<file path="config.mk">
export PLATFORM = ihp-sg13g2
export DESIGN_NAME = uart_cmd_sequencer
export DESIGN_NICKNAME = d
export VERILOG_FILES = /design/src/rtl/uart_cmd_defs_pkg.sv /design/src/rtl/uart_cmd_skid.sv /design/src/rtl/uart_cmd_sequencer.sv
export SDC_FILE = /design/constraint.sdc
export NUM_CORES = 1
export LEC_CHECK = 0
export BUFFER_PORTS_ARGS = -buffer_cell sg13g2_buf_1
export CAP_MARGIN = 10
export CORE_MARGIN = 22
export CORE_UTILIZATION = 46
export DETAILED_ROUTE_END_ITERATION = 8
export GPL_ROUTABILITY_DRIVEN = 0
export PLACE_DENSITY = 0.7
export SLEW_MARGIN = 20
export SYNTH_ARGS = -nofsm -noshare
export SYNTH_HDL_FRONTEND = slang
export SYNTH_SLANG_ARGS = --single-unit
</file>
<file path="constraint.sdc">
create_clock -name clock -period 1.4 [get_ports clock]
set_input_delay 0.07 -clock clock [delete_from_list [all_inputs] [get_ports clock]]
set_output_delay 0.07 -clock clock [all_outputs]
set_load 0.02 [all_outputs]
</file>
<file path="src/rtl/uart_cmd_defs_pkg.sv">
// ---------------------------------------------------------------------------
// uart_cmd_defs
// Shared definitions for the UART host-link command sequencer: opcode
// constants, the byte type used on the receive side and the FSM state
// encoding. The build macro UART_CMD_CHECKSUM_EN (see uart_cmd_sequencer)
// decides whether ST_CHECK is ever entered; the encoding is the same in
// both builds.
// ---------------------------------------------------------------------------
package uart_cmd_defs;

    typedef logic [7:0] byte_t;

    localparam byte_t OP_WRITE = 8'h57;  // 'W' AH AL LEN D0..Dn
    localparam byte_t OP_HOLD  = 8'h48;  // 'H' V

    typedef enum logic [2:0] {
        ST_IDLE     = 3'd0,
        ST_ADDR_HI  = 3'd1,
        ST_ADDR_LO  = 3'd2,
        ST_LEN      = 3'd3,
        ST_DATA     = 3'd4,
        ST_WRITE    = 3'd5,
        ST_HOLD_ARG = 3'd6,
        ST_CHECK    = 3'd7
    } state_t;

    // A length byte of zero encodes a 256-byte transfer.
    function automatic logic [8:0] len_decode(input byte_t len_byte);
        return (len_byte == 8'd0) ? 9'd256 : {1'b0, len_byte};
    endfunction

endpackage

</file>
<file path="src/rtl/uart_cmd_skid.sv">
// ---------------------------------------------------------------------------
// uart_cmd_skid
// One-entry byte buffer between the UART receiver and the command parser.
// A byte is captured on rx_ready; it stays until the parser consumes it.
// A byte arriving while the entry is occupied and not being consumed in
// the same cycle is dropped and the sticky overrun flag is raised.
//
// Ports
//   clock, reset : system clock, synchronous active-high reset
//   rx_byte      : received byte, valid with rx_ready
//   rx_ready     : one-cycle pulse per received byte
//   consume      : parser takes the buffered byte this cycle
//   full         : buffer holds an unconsumed byte
//   data         : buffered byte
//   overrun      : sticky, a byte was lost; cleared only by reset
// ---------------------------------------------------------------------------
module uart_cmd_skid
    import uart_cmd_defs::*;
(
    input  logic  clock,
    input  logic  reset,
    input  byte_t rx_byte,
    input  logic  rx_ready,
    input  logic  consume,
    output logic  full,
    output byte_t data,
    output logic  overrun
);

    always_ff @(posedge clock) begin
        if (reset) begin
            full    <= 1'b0;
            data    <= 8'd0;
            overrun <= 1'b0;
        end else if (rx_ready) begin
            if (full && !consume) begin
                // Occupied and not draining: the new byte is lost.
                overrun <= 1'b1;
            end else begin
                // Empty, or draining this cycle: the entry is refilled.
                data <= rx_byte;
                full <= 1'b1;
            end
        end else if (consume) begin
            full <= 1'b0;
        end
    end

endmodule

</file>
<file path="src/rtl/uart_cmd_sequencer.sv">
// ---------------------------------------------------------------------------
// uart_cmd_sequencer
// Host-link command controller behind the UART receiver. Parses framed
// commands from the received byte stream and sequences byte writes into
// SPC700 memory over a req/ack port; also drives the CPU-hold line.
//
//   'W' AH AL LEN D0..Dn : write LEN bytes (0 = 256) upward from {AH,AL}
//   'H' V                : cpu_hold <= V[0]
//
// Build option: define UART_CMD_CHECKSUM_EN to require a trailing checksum
// byte on every command (8-bit sum of all command bytes incl. checksum
// must be zero). Without it, commands end directly after their last byte.
//
// Ports
//   clock, reset   : system clock, synchronous active-high reset
//   rx_byte        : received byte, valid with rx_ready
//   rx_ready       : one-cycle pulse per received byte
//   mem_req        : write request, held until mem_ack
//   mem_addr       : write address, stable while mem_req is high
//   mem_wdata      : write data, stable while mem_req is high
//   mem_ack        : write accepted
//   cpu_hold       : halt request to the SPC700 core
//   busy           : FSM is not idle
//   cmd_done       : one-cycle pulse, command completed
//   cmd_err        : one-cycle pulse, bad opcode / timeout / checksum fail
//   overrun        : sticky, a received byte was lost
// ---------------------------------------------------------------------------
module uart_cmd_sequencer
    import uart_cmd_defs::*;
#(
    parameter int ADDR_W       = 16,
    parameter int IDLE_TIMEOUT = 400000,
    parameter int TO_W         = 20
) (
    input  logic              clock,
    input  logic              reset,
    input  logic [7:0]        rx_byte,
    input  logic              rx_ready,
    output logic              mem_req,
    output logic [ADDR_W-1:0] mem_addr,
    output logic [7:0]        mem_wdata,
    input  logic              mem_ack,
    output logic              cpu_hold,
    output logic              busy,
    output logic              cmd_done,
    output logic              cmd_err,
    output logic              overrun
);

    // Where a command goes once its payload is complete.
`ifdef UART_CMD_CHECKSUM_EN
    localparam state_t ST_END = ST_CHECK;
`else
    localparam state_t ST_END = ST_IDLE;
`endif

    state_t            state;
    state_t            state_next;
    logic              skid_full;
    byte_t             skid_data;
    logic              consume;
    logic              timeout_hit;
    logic [TO_W-1:0]   to_cnt;
    logic [7:0]        addr_hi;
    logic [ADDR_W-1:0] addr_q;
    logic [8:0]        remaining;
`ifdef UART_CMD_CHECKSUM_EN
    logic [7:0]        sum;
    logic              is_hold;
    logic              hold_arg;
`endif

    uart_cmd_skid u_skid (
        .clock    (clock),
        .reset    (reset),
        .rx_byte  (rx_byte),
        .rx_ready (rx_ready),
        .consume  (consume),
        .full     (skid_full),
        .data     (skid_data),
        .overrun  (overrun)
    );

    // State register
    always_ff @(posedge clock) begin
        if (reset) state <= ST_IDLE;
        else       state <= state_next;
    end

    // Next-state logic
    always_comb begin
        state_next = state;
        case (state)
            ST_IDLE: begin
                if (consume) begin
                    if (skid_data == OP_WRITE)     state_next = ST_ADDR_HI;
                    else if (skid_data == OP_HOLD) state_next = ST_HOLD_ARG;
                end
            end
            ST_ADDR_HI:  if (consume) state_next = ST_ADDR_LO;
            ST_ADDR_LO:  if (consume) state_next = ST_LEN;
            ST_LEN:      if (consume) state_next = ST_DATA;
            ST_DATA:     if (consume) state_next = ST_WRITE;
            ST_WRITE: begin
                if (mem_ack) state_next = (remaining == 9'd1) ? ST_END : ST_DATA;
            end
            ST_HOLD_ARG: if (consume) state_next = ST_END;
            ST_CHECK:    if (consume) state_next = ST_IDLE;
            default:     state_next = ST_IDLE;
        endcase
        if (timeout_hit) state_next = ST_IDLE;
    end

    // Output / control decode
    always_comb begin
        busy        = (state != ST_IDLE);
        // Every state except WRITE parses bytes, so a waiting byte is taken.
        consume     = skid_full && (state != ST_WRITE);
        // Fires on the cycle the idle counter would reach IDLE_TIMEOUT.
        timeout_hit = (state != ST_IDLE) && (state != ST_WRITE) && !skid_full &&
                      (to_cnt == TO_W'(IDLE_TIMEOUT - 1));
    end

    // Datapath and registered outputs
    always_ff @(posedge clock) begin
        if (reset) begin
            mem_req   <= 1'b0;
            mem_addr  <= '0;
            mem_wdata <= 8'd0;
            cpu_hold  <= 1'b0;
            cmd_done  <= 1'b0;
            cmd_err   <= 1'b0;
            to_cnt    <= '0;
            addr_hi   <= 8'd0;
            addr_q    <= '0;
            remaining <= 9'd0;
`ifdef UART_CMD_CHECKSUM_EN
            sum       <= 8'd0;
            is_hold   <= 1'b0;
            hold_arg  <= 1'b0;
`endif
        end else begin
            cmd_done <= 1'b0;
            cmd_err  <= timeout_hit;

            // The counter holds (rather than clears) during WRITE; it was
            // already cleared by the data byte that started the write.
            if (state == ST_IDLE || consume) to_cnt <= '0;
            else if (state != ST_WRITE)      to_cnt <= to_cnt + TO_W'(1);

`ifdef UART_CMD_CHECKSUM_EN
            if (consume) sum <= (state == ST_IDLE) ? skid_data : sum + skid_data;
`endif

            case (state)
                ST_IDLE: begin
                    if (consume) begin
                        if (skid_data != OP_WRITE && skid_data != OP_HOLD) cmd_err <= 1'b1;
`ifdef UART_CMD_CHECKSUM_EN
                        is_hold <= (skid_data == OP_HOLD);
`endif
                    end
                end
                ST_ADDR_HI: if (consume) addr_hi <= skid_data;
                ST_ADDR_LO: if (consume) addr_q <= ADDR_W'({addr_hi, skid_data});
                ST_LEN:     if (consume) remaining <= len_decode(skid_data);
                ST_DATA: begin
                    if (consume) begin
                        mem_addr  <= addr_q;
                        mem_wdata <= skid_data;
                        mem_req   <= 1'b1;
                    end
                end
                ST_WRITE: begin
                    if (mem_ack) begin
                        mem_req   <= 1'b0;
                        addr_q    <= addr_q + ADDR_W'(1);
                        remaining <= remaining - 9'd1;
`ifndef UART_CMD_CHECKSUM_EN
                        if (remaining == 9'd1) cmd_done <= 1'b1;
`endif
                    end
                end
                ST_HOLD_ARG: begin
                    if (consume) begin
`ifdef UART_CMD_CHECKSUM_EN
                        // Applied only once the checksum passes.
                        hold_arg <= skid_data[0];
`else
                        cpu_hold <= skid_data[0];
                        cmd_done <= 1'b1;
`endif
                    end
                end
                ST_CHECK: begin
`ifdef UART_CMD_CHECKSUM_EN
                    if (consume) begin
                        if (8'(sum + skid_data) == 8'd0) begin
                            cmd_done <= 1'b1;
                            if (is_hold) cpu_hold <= hold_arg;
                        end else begin
                            cmd_err <= 1'b1;
                        end
                    end
`endif
                end
                default: ;
            endcase
        end
    end

endmodule
</file>
==> qor.txt, run 1 <==
Max-slew headroom = 85.3%
core area = 0.0199 mm2
Initial DRC Count = 178
commonest cells after routing, fill and taps aside = nand2_1, dfrbpq_1, tiehi, buf_1, a21oi_1
FF/Latch Area = 0.00460 mm2
first-pass GRT wire length = 27600 um
XOR/XNOR share of the synthesized area = 2.80%
total global routing overflow = 0
sequential share of power = 57.9%
Area Overhead vs Synth = 19.2%
Critical Path Start Type = register
tap cells = 0
Post-Synthesis Cells = 591
VDD IR max = 7490 uV
Die Footprint = 0.0348 mm2
worst-margin pin slew = 370 ps
vias in the first global route = 4295
Gate power share = 2.3%
simple-gate share of the synthesized area = 26.1%
largest net degree at the start of global routing = 17
H-Tree Depth = 4
Clk pwr share = 39.8%
drt drc = 0
worst hold path type = in2reg
CP required = 1580 ps
post-route minimum period = 1290 ps
Clk pin slew, worst setup/hold paths = 30 ps
Seq/Total Area, Yosys = 49.3%
final net count = 775
Fmax achieved = 775 MHz
Clock Latency Late Sink = 310 ps
largest cells by area after synthesis = dfrbpq_1, nand2_1, a21oi_1, nor2_1, nand3_1
vias per cell = 5.78
CTS buffer count = 17
Syn Area/Cell = 15.8 um2
Multi-input gate area = 0.00406 mm2
multiplexer share of the synthesized area = 0.972%
final period utilization = 92.2%
CTS Buffer Depth = 2
cells on worst reg2reg path = 8
Hold Vio Cnt, Final = 0
CTS root buf = buf_8
Switch Pwr = 0.000918 W
drt total wl = 17500 um
critical path type = reg2reg
Synth Cell Area = 0.00933 mm2
Antenna Cells = 0
Yosys Warn Count = 1
crit end category = register
Worst R2R Setup Slack = 110 ps
final slew viol count = 0
compound-gate portion of the synthesized area = 13.7%
violated checks = fanout limit
maxcap violations = 0
status = finished with violations
Final Cell Area = 0.0111 mm2
final clock skew = 17.1 ps
Vias = 4409
PwrDens = 569 mW/mm2
I/O Buffers = 41
initial antenna violation count = 0
final setup violation count = 0
post-synth top area cell = dfrbpq_1
Hold Slack = 120 ps
router iterations before antenna repair = 4
die height = 186 um
Hold Crit Depth = 5
#FFs+latches synth = 94
row count = 37
Netlist cell types = 35
Detail Route Antenna Nets = 0
hold_sp = mem_ack
share of cells above drive strength 1 = 5.50%
CTS tree = built
Min-Delay Endpoint = addr_q[10]
area share of the leading cell type in the synthesized netlist = 49.3%
Lkg Pwr = 599 nW
Crit Reg-Reg Endpoint = addr_q[7]
Filler cells = 1097
Post-DP HPWL = 13600 um
CP max FO = 8
DIE WIDTH = 186 um
Arr. time, crit path = 1470 ps
reg2reg start = state[2]
clock sinks = 94
Sw Ratio = 14.5%
Tot GR Track Use = 7.01%
num ports = 42
pins over their fanout limit = 1
largest family of logic cells by synthesized area = simple AND/OR/NAND/NOR gates
most common cell after layout, fill and taps aside = nand2_1
WL/cell = 22.9 um
Int Pwr = 0.00541 W
Initial Util = 47.0%
Post-DP Area = 0.0102 mm2
## critical path, stage by stage, from the launching register on
cell and delay, ps:
dfrbpq_1 250, nand3b_1 170, buf_1 150, buf_1 150
buf_1 130, nor2_1 70, a22oi_1 60, or2_1 120
a21oi_1 60
## metal layers
metal / global-route usage, % / vias to the layer above / wire [um]
Metal5: 0 / - / 0
Metal4: 0 / 0 / 476
Metal1: - / 2336 / -
Metal2: 19.2 / 1975 / 9990
Metal3: 9.93 / 98 / 6990
## how the worst max path moves through the flow
stage              start      endpoint  slack, ps  depth (start not counted)
5_1_grt         state[2]  remaining[8]      -0.05                          7
3_5_place_dp   addr_q[0]    addr_q[13]        120                          5
3_3_place_gp   addr_q[2]    addr_q[13]        140                          5
2_1_floorplan   state[2]    to_cnt[18]        310                          8
4_1_cts        addr_q[2]    addr_q[13]        100                          5
6_report        state[2]     addr_q[7]        110                          8
## synthesized netlist by cell type (all sizes together)
master  number
nor3        14
nor2b       12
a21o        13
xnor2        3
nand2       98
xor2        15
or4          4
and3         6
or2          9
nand4       10
dfrbpq      94
nand3       31
a22oi       13
buf         52
or3          6
tiehi        1
nand3b       4
and2        10
nor4         9
o21ai       27
a221oi       1
a21oi       77
mux2         5
nor2        61
nand2b       2
inv         11
and4         3
## cells by family after synthesis
logic type	after synthesis
simple gates	279
mux	5
flops	94
compound gates	131
buf+inv	63
other cells	1
xor+xnor	18
## final cells by class
type	count	share of cell area, %
clock inverters	2	0.0979
tie cells	94	6.13
multi-input cells	433	36.5
inverters	11	0.538
flip-flops and latches	94	41.4
clock buffers	17	6.74
repair buffers	112	8.58
## state kept, by name, indices dropped and copies added (netlist names)
signal and cells:
to_cnt 20, addr_q 16, mem_addr 16, remaining 9, addr_hi 8, mem_wdata 8, u_skid.data 8, state 3
cmd_done 1, cmd_err 1, cpu_hold 1, mem_req 1, u_skid.full 1, u_skid.overrun 1
## what timing repair did
| action | CTS | global route |
|---|---|---|
| setup endpoints to repair | 0 | 12 |
| setup buffers | 0 | 2 |
| hold buffers | 10 | 0 |
| hold endpoints to repair | 9 | 0 |
| gates resized for setup | 0 | 3 |
## per-stage QoR
step | power [W] | setup TNS (ps) | utilization, % | instances | setup slack, ps
finish | 0.00633 | 0 | 56.0 | 763 | 109
global route | 0.00651 | -0.0505 | 56.0 | 763 | -0.0505
CTS | 0.00639 | 0 | 55.8 | 761 | 102
detailed placement | 0.00382 | 0 | 51.2 | 732 | 119
global placement | 0.00382 | 0 | 51.2 | 732 | 136
floorplan | 0.00379 | 0 | - | 684 | 306
## power by group through the flow
stage | clock, W | combinational, W | sequential [W]
5_1_grt | 0.00268 | 0.000166 | 0.00366
3_3_place_gp | 0 | 0.000124 | 0.00370
2_1_floorplan | 0 | 0.0000956 | 0.00369
3_5_place_dp | 0 | 0.000125 | 0.00370
4_1_cts | 0.00258 | 0.000143 | 0.00366
6_report | 0.00252 | 0.000147 | 0.00366
No activity file was read; power rests on OpenSTA's default activity.
==> inputs of run 2 (changes only) <==
SYNTH_HIERARCHICAL = 1   (was unset)
==> run 2 against run 1 <==
Against the previous run:
- the flow still finishes with violations (fanout limit)
- hold slack better by 26 ps
- sequential share of layout area is 0.30 points lower
- total power is 0.35% higher
- die area is 0.97% higher
- highest routed layer unchanged
==> qor.txt, run 2 <==
Most used DFF post-synth = dfrbpq_1
PwrDens = 567 mW/mm2
Clock Latency Late Sink = 300 ps
post-route insts no fill = 772
Fmax achieved = 762 MHz
Synth Cell Area = 0.00945 mm2
Detail Route Antenna Nets = 0
Yosys Warn Count = 4
pins over their fanout limit = 1
Hold Crit Depth = 3
wire length on Metal3 = 7520 um
largest cells by area after synthesis = dfrbpq_1, a21oi_1, nand2_1, o21ai_1, nor2_1
largest family of logic cells by synthesized area = simple AND/OR/NAND/NOR gates
core area = 0.0200 mm2
Worst R2R Setup Slack = 90 ps
Netlist cell types = 38
DIE WIDTH = 187 um
maxcap violations = 0
worst hold path type = in2reg
setup ws final = 88.0 ps
crit path from = state[2]
drt total wl = 16800 um
drt drc = 0
I/O Buffers = 41
share of cells above drive strength 1 = 5.83%
vias per cell = 5.69
largest net degree at the start of global routing = 17
post-route minimum period = 1310 ps
Seq/Total Area, Yosys = 48.7%
Filler cells = 1134
cell with the most instances on the worst path = buf_1
H-Tree Depth = 4
slowest stage cell, crit path = dfrbpq_1
Max-slew headroom = 87.1%
multiplexer share of the synthesized area = 0.384%
row count = 37
top flop regs = to_cnt x20, addr_q x16, mem_addr x16
Post-Place Cells = 743
Lkg Pwr = 594 nW
Post-DP HPWL = 12900 um
DRT Metal2 WL = 8910 um
Synth top cells by count = dfrbpq_1, nand2_1, a21oi_1, nor2_1, o21ai_1
violated checks = fanout limit
Initial Util = 47.2%
total global routing overflow = 0
CP required = 1570 ps
CTS tree = built
Post-Place Setup Slack = 111 ps
CP max stage delay = 240 ps
Antenna Cells = 0
Post-Synthesis Cells = 597
Biggest register = to_cnt
hold_sp = reset
vias in the first global route = 4389
status = finished with violations
uppermost layer routed = Metal4
initial antenna violation count = 0
XOR/XNOR share of the synthesized area = 3.07%
Clk pin slew, worst setup/hold paths = 30 ps
reg2reg start = state[2]
area share of the leading cell type in the synthesized netlist = 48.7%
final clock skew = 4.10 ps
CTS Buffer Depth = 2
CP Cell Sequence = nand3b_1, buf_1, buf_2, buf_1, buf_1, nor2b_1, o21ai_1, a21oi_1
final setup violation count = 0
number of flip-flops in the largest register = 20
Initial DRC Count = 198
post-synth top area cell = dfrbpq_1
die height = 187 um
Multi-input gate area = 0.00413 mm2
Arr. time, crit path = 1480 ps
Metal4 wire length = 383 um
CTS buffer count = 17
Post-DP Area = 0.0103 mm2
cells on worst reg2reg path = 8
worst-margin pin slew = 324 ps
critical path type = reg2reg
Area Overhead vs Synth = 18.6%
Critical Path Start Type = register
Tot GR Track Use = 6.56%
Crit Reg-Reg Endpoint = addr_q[2]
commonest cells after routing, fill and taps aside = buf_1, dfrbpq_1, tiehi, nand2_1, a21oi_1
Final Cell Area = 0.0112 mm2
FF/Latch Area = 0.00460 mm2
crit end category = register
most common cell after layout, fill and taps aside = buf_1
simple-gate share of the synthesized area = 25.9%
tap cells = 0
final period utilization = 93.7%
first-pass GRT wire length = 27200 um
WL/cell = 21.8 um
CP max FO = 7
Setup TNS = 0 ps
VDD IR max = 11800 uV
CTS root buf = buf_8
most common cell in the synthesized netlist = dfrbpq_1
Vias = 4389
num ports = 42
Syn Area/Cell = 15.8 um2
final slew viol count = 0
#FFs+latches synth = 94
compound-gate portion of the synthesized area = 14.3%
Hold Vio Cnt, Final = 0
router iterations before antenna repair = 4
post-layout util = 56.0%
clock sinks = 94
Min-Delay Endpoint = u_skid/full
Die Footprint = 0.0351 mm2
final net count = 784
[run 2: cell types whose count changed in the layout (fill, tap and decap cells not counted), sizes merged, moves of 4 or more]
cell    before  now
nor3        14   20
nor2        61   51
nand2       98   91
xor2        15    6
nor4         9   19
and2        10   14
inv         13   24
nand2b       2    7
a21o        13    7
and3         6    2
xnor2        3   14
nand3       31   17
o21ai       27   44
[run 2: power by group]
| part | total [W] | internal, W | switching (W) |
|---|---|---|---|
| sequential | 0.00368 | 0.00366 | 0.0000191 |
| clock | 0.00251 | 0.00171 | 0.000800 |
| combinational | 0.000165 | 0.0000572 | 0.000108 |
| total | 0.00636 | 0.00543 | 0.000927 |
[run 2: layout make-up]
class / count / area share (%)
clock buffer: 17 / 6.69
tie: 94 / 6.09
clock inverter: 2 / 0.0972
timing repair buffer: 111 / 8.08
sequential: 94 / 41.1
multi-input combinational: 432 / 36.9
inverter: 22 / 1.10
[run 2: what timing repair did]
action                                 4_1_cts  5_1_grt
endpoints found under the hold margin        9        0
setup endpoints to repair                    0        4
setup buffers                                0        1
hold buffers                                 9        0
gates resized for setup                      0        1
[run 2: metrics by stage]
| stage | hold WS (ps) | power (W) |
|---|---|---|
| floorplan | 179 | 0.00381 |
| global placement | 245 | 0.00385 |
| detailed placement | 250 | 0.00386 |
| CTS | 138 | 0.00640 |
| global route | 156 | 0.00653 |
| finish | 146 | 0.00636 |
[run 2: logic make-up after synthesis]
logic type      Yosys count
mux                       2
xor+xnor                 20
compound gates          140
buf+inv                  69
other cells               2
flops                    94
simple gates            270
[run 2: how the worst max path moves through the flow]
stage / to / slack, ps / cells past startpoint
5_1_grt: addr_q[8] / -3 / 8
4_1_cts: addr_q[15] / 100 / 6
3_3_place_gp: addr_q[11] / 130 / 6
3_5_place_dp: addr_q[2] / 110 / 8
2_1_floorplan: addr_q[14] / 300 / 7
6_report: addr_q[2] / 90 / 8
[run 2: critical path, delay by kind of cell, from the launching register on]
kind	cells	cell delay [ps]
buffers and inverters	4	510
AO/OA/AOI/OAI	2	170
AND/OR/NAND/NOR	2	260
flip-flops	1	240
[run 2: routing by layer]
metal,GRT usage [%],vias up
Metal1,-,2373
Metal5,0,-
Metal4,0.0378,0
Metal3,10.7,80
Metal2,16.1,1936
==> inputs of run 3 (changes only) <==
ABC_AREA = 1   (was unset)
PLACE_DENSITY = 0.71   (was 0.7)
==> run 3 against run 2 <==
Against the previous run:
- the flow finishes with violations (fanout limit, setup timing)
- via count increased by 3.0%
- cell count increased by 7.5%
- register-to-register slack got worse by 100 ps
- area after synthesis decreased by 7.9%
- setup slack got worse by 100 ps
- hold slack got worse by 110 ps
- critical path depth increased by 2
- synthesized cell count decreased by 2.0%
- sequential cell count unchanged
- sequential share of layout area increased by 0.98 points
- core utilization increased by 2.7 points
- critical endpoint is now addr_q[15]
==> qor.txt, run 3 <==
Area Overhead vs Synth = 25.9%
#FFs+latches synth = 94
Clock Latency Late Sink = 340 ps
Synth Cell Area = 0.00871 mm2
Int Pwr = 0.00474 W
Gate power share = 4.8%
Post-DP HPWL = 12400 um
Syn Area/Cell = 14.9 um2
Most used DFF post-synth = dfrbpq_1
grt Metal2 use = 19.8%
most common cell after layout, fill and taps aside = buf_1
VDD IR max = 4450 uV
worst-margin pin slew = 300 ps
Hold Slack = 35.3 ps
post-synth top area cell = dfrbpq_1
PwrDens = 514 mW/mm2
core area = 0.0187 mm2
Min-Delay Endpoint = to_cnt[19]
pins over their fanout limit = 1
Vias = 4521
Netlist cell types = 33
vias per cell = 5.45
CTS buffer count = 17
Post-Place Setup Slack = -56.0 ps
Critical Path Start Type = register
vias in the first global route = 4386
largest cells by area after synthesis = dfrbpq_1, a21oi_1, o21ai_1, inv_1, nor2_1
WL/cell = 20.2 um
total global routing overflow = 0
Sw Ratio = 16.0%
grt Metal4 use = 0.150%
largest net degree at the start of global routing = 17
Initial Util = 46.6%
Arr. time, crit path = 1630 ps
Fmax achieved = 708 MHz
reg2reg start = addr_q[1]
Hold Crit Depth = 4
Hold Vio Cnt, Final = 0
Tot GR Track Use = 6.99%
die height = 182 um
CP required = 1620 ps
hold_sp = reset
final setup violation count = 2
cells on worst reg2reg path = 10
drt total wl = 16700 um
Antenna Cells = 0
drt drc = 0
Post-DP Area = 0.0101 mm2
final slew viol count = 0
post-route minimum period = 1410 ps
Final Cell Area = 0.0110 mm2
Die Footprint = 0.0330 mm2
row count = 36
I/O Buffers = 41
Post-Synthesis Cells = 585
critical path type = reg2reg
Seq/Total Area, Yosys = 52.9%
status = finished with violations
final net count = 830
RSZ-0062 raised after global routing = true
router iterations before antenna repair = 4
initial antenna violation count = 0
wire length on Metal3 = 6220 um
maxcap violations = 0
CTS root buf = buf_4
Switch Pwr = 0.000901 W
Worst R2R Setup Slack = -10 ps
top flop regs = to_cnt x20, addr_q x16, mem_addr x16
Metal4 wire length = 779 um
Lkg Pwr = 526 nW
violated checks = fanout limit, setup timing
commonest cells after routing, fill and taps aside = buf_1, tiehi, inv_1, dfrbpq_1, a21oi_1
clock sinks = 94
worst hold path type = in2reg
Metal3 Use GR = 9.32%
Yosys Warn Count = 4
final clock skew = 6.29 ps
Final Power = 0.00564 W
Most Crowded Layer GR = Metal2
CTS tree = built
number of flip-flops in the largest register = 20
Setup TNS = -13.4 ps
H-Tree Depth = 4
area share of the leading cell type in the synthesized netlist = 52.9%
DRT Metal2 WL = 9730 um
final period utilization = 101%
crit end category = register
num ports = 42
Synth top cells by count = dfrbpq_1, inv_1, a21oi_1, o21ai_1, nor2_1
first-pass GRT wire length = 27100 um
setup ws final = -12.7 ps
Clk pwr share = 29.6%
Biggest register = to_cnt
CP max FO = 3
CTS Buffer Depth = 2
Clk pin slew, worst setup/hold paths = 40 ps
Crit Reg-Reg Endpoint = addr_q[15]
Detail Route Antenna Nets = 0
Initial DRC Count = 260
sequential share of power = 65.6%
Max-slew headroom = 88.0%
tap cells = 0
share of cells above drive strength 1 = 10.0%
DIE WIDTH = 182 um
## run 3: power by group through the flow
| stage | logic (W) | registers, W | clock network (W) |
|---|---|---|---|
| floorplan | 0.000156 | 0.00375 | 0 |
| global placement | 0.000242 | 0.00374 | 0 |
| detailed placement | 0.000244 | 0.00374 | 0 |
| CTS | 0.000260 | 0.00370 | 0.00171 |
| global route | 0.000304 | 0.00370 | 0.00181 |
| finish | 0.000270 | 0.00370 | 0.00167 |
## run 3: area by class of cell
type,instances,area (um2)
clock buffer,29,479
clock inverter,2,10.9
fill,1033,7720
inverter,97,544
multi-input combinational,369,3450
sequential,94,4610
tie,94,682
timing repair buffer,145,1180
## run 3: worst max-delay path: stages (launching register included)
cell      delay (ps)
dfrbpq_2         200
nand2_2           70
nor3_2            90
nand4_1          170
nor3_2           140
nand4_1          170
nor3_2           190
nand2_2           80
nand2b_2          40
nand3_1           90
a21oi_2           70
## run 3: cells by family after synthesis
logic type,Yosys count,share of synthesized area (%)
other,2,0.167
DFF,94,52.9
xor gates and xnor gates,7,1.17
buffers and inverters,120,8.38
AOI/OAI and AO/OA,143,15.4
and+or+nand+nor,219,22.0
## run 3: worst max-delay path by stage
stage / from / to / slack, ps / depth (start not counted)
finish: addr_q[1] / addr_q[15] / -10 / 10
global route: addr_q[1] / addr_q[13] / -120 / 10
CTS: addr_q[1] / addr_q[15] / -30 / 10
detailed placement: to_cnt[1] / to_cnt[19] / -60 / 11
global placement: state[0] / addr_q[9] / -20 / 8
floorplan: addr_q[0] / addr_q[15] / -20 / 10
## run 3: what timing repair did
item / CTS / global route
pin swaps: 8 / 6
hold endpoints to repair: 12 / 0
gates resized for setup: 7 / 26
setup buffers: 14 / 8
hold buffers: 9 / 0
setup endpoints to repair: 17 / 43
## run 3: layer usage
layer,vias up,share of wire (%)
Metal4,0,4.7
Metal3,143,37
Metal5,-,0
Metal1,2377,-
Metal2,2001,58
## run 3: metrics by stage
stage | cells | util (%)
global route | 830 | 58.7
global placement | 773 | 54.0
detailed placement | 773 | 54.0
finish | 830 | 58.7
floorplan | 677 | -
CTS | 827 | 58.0
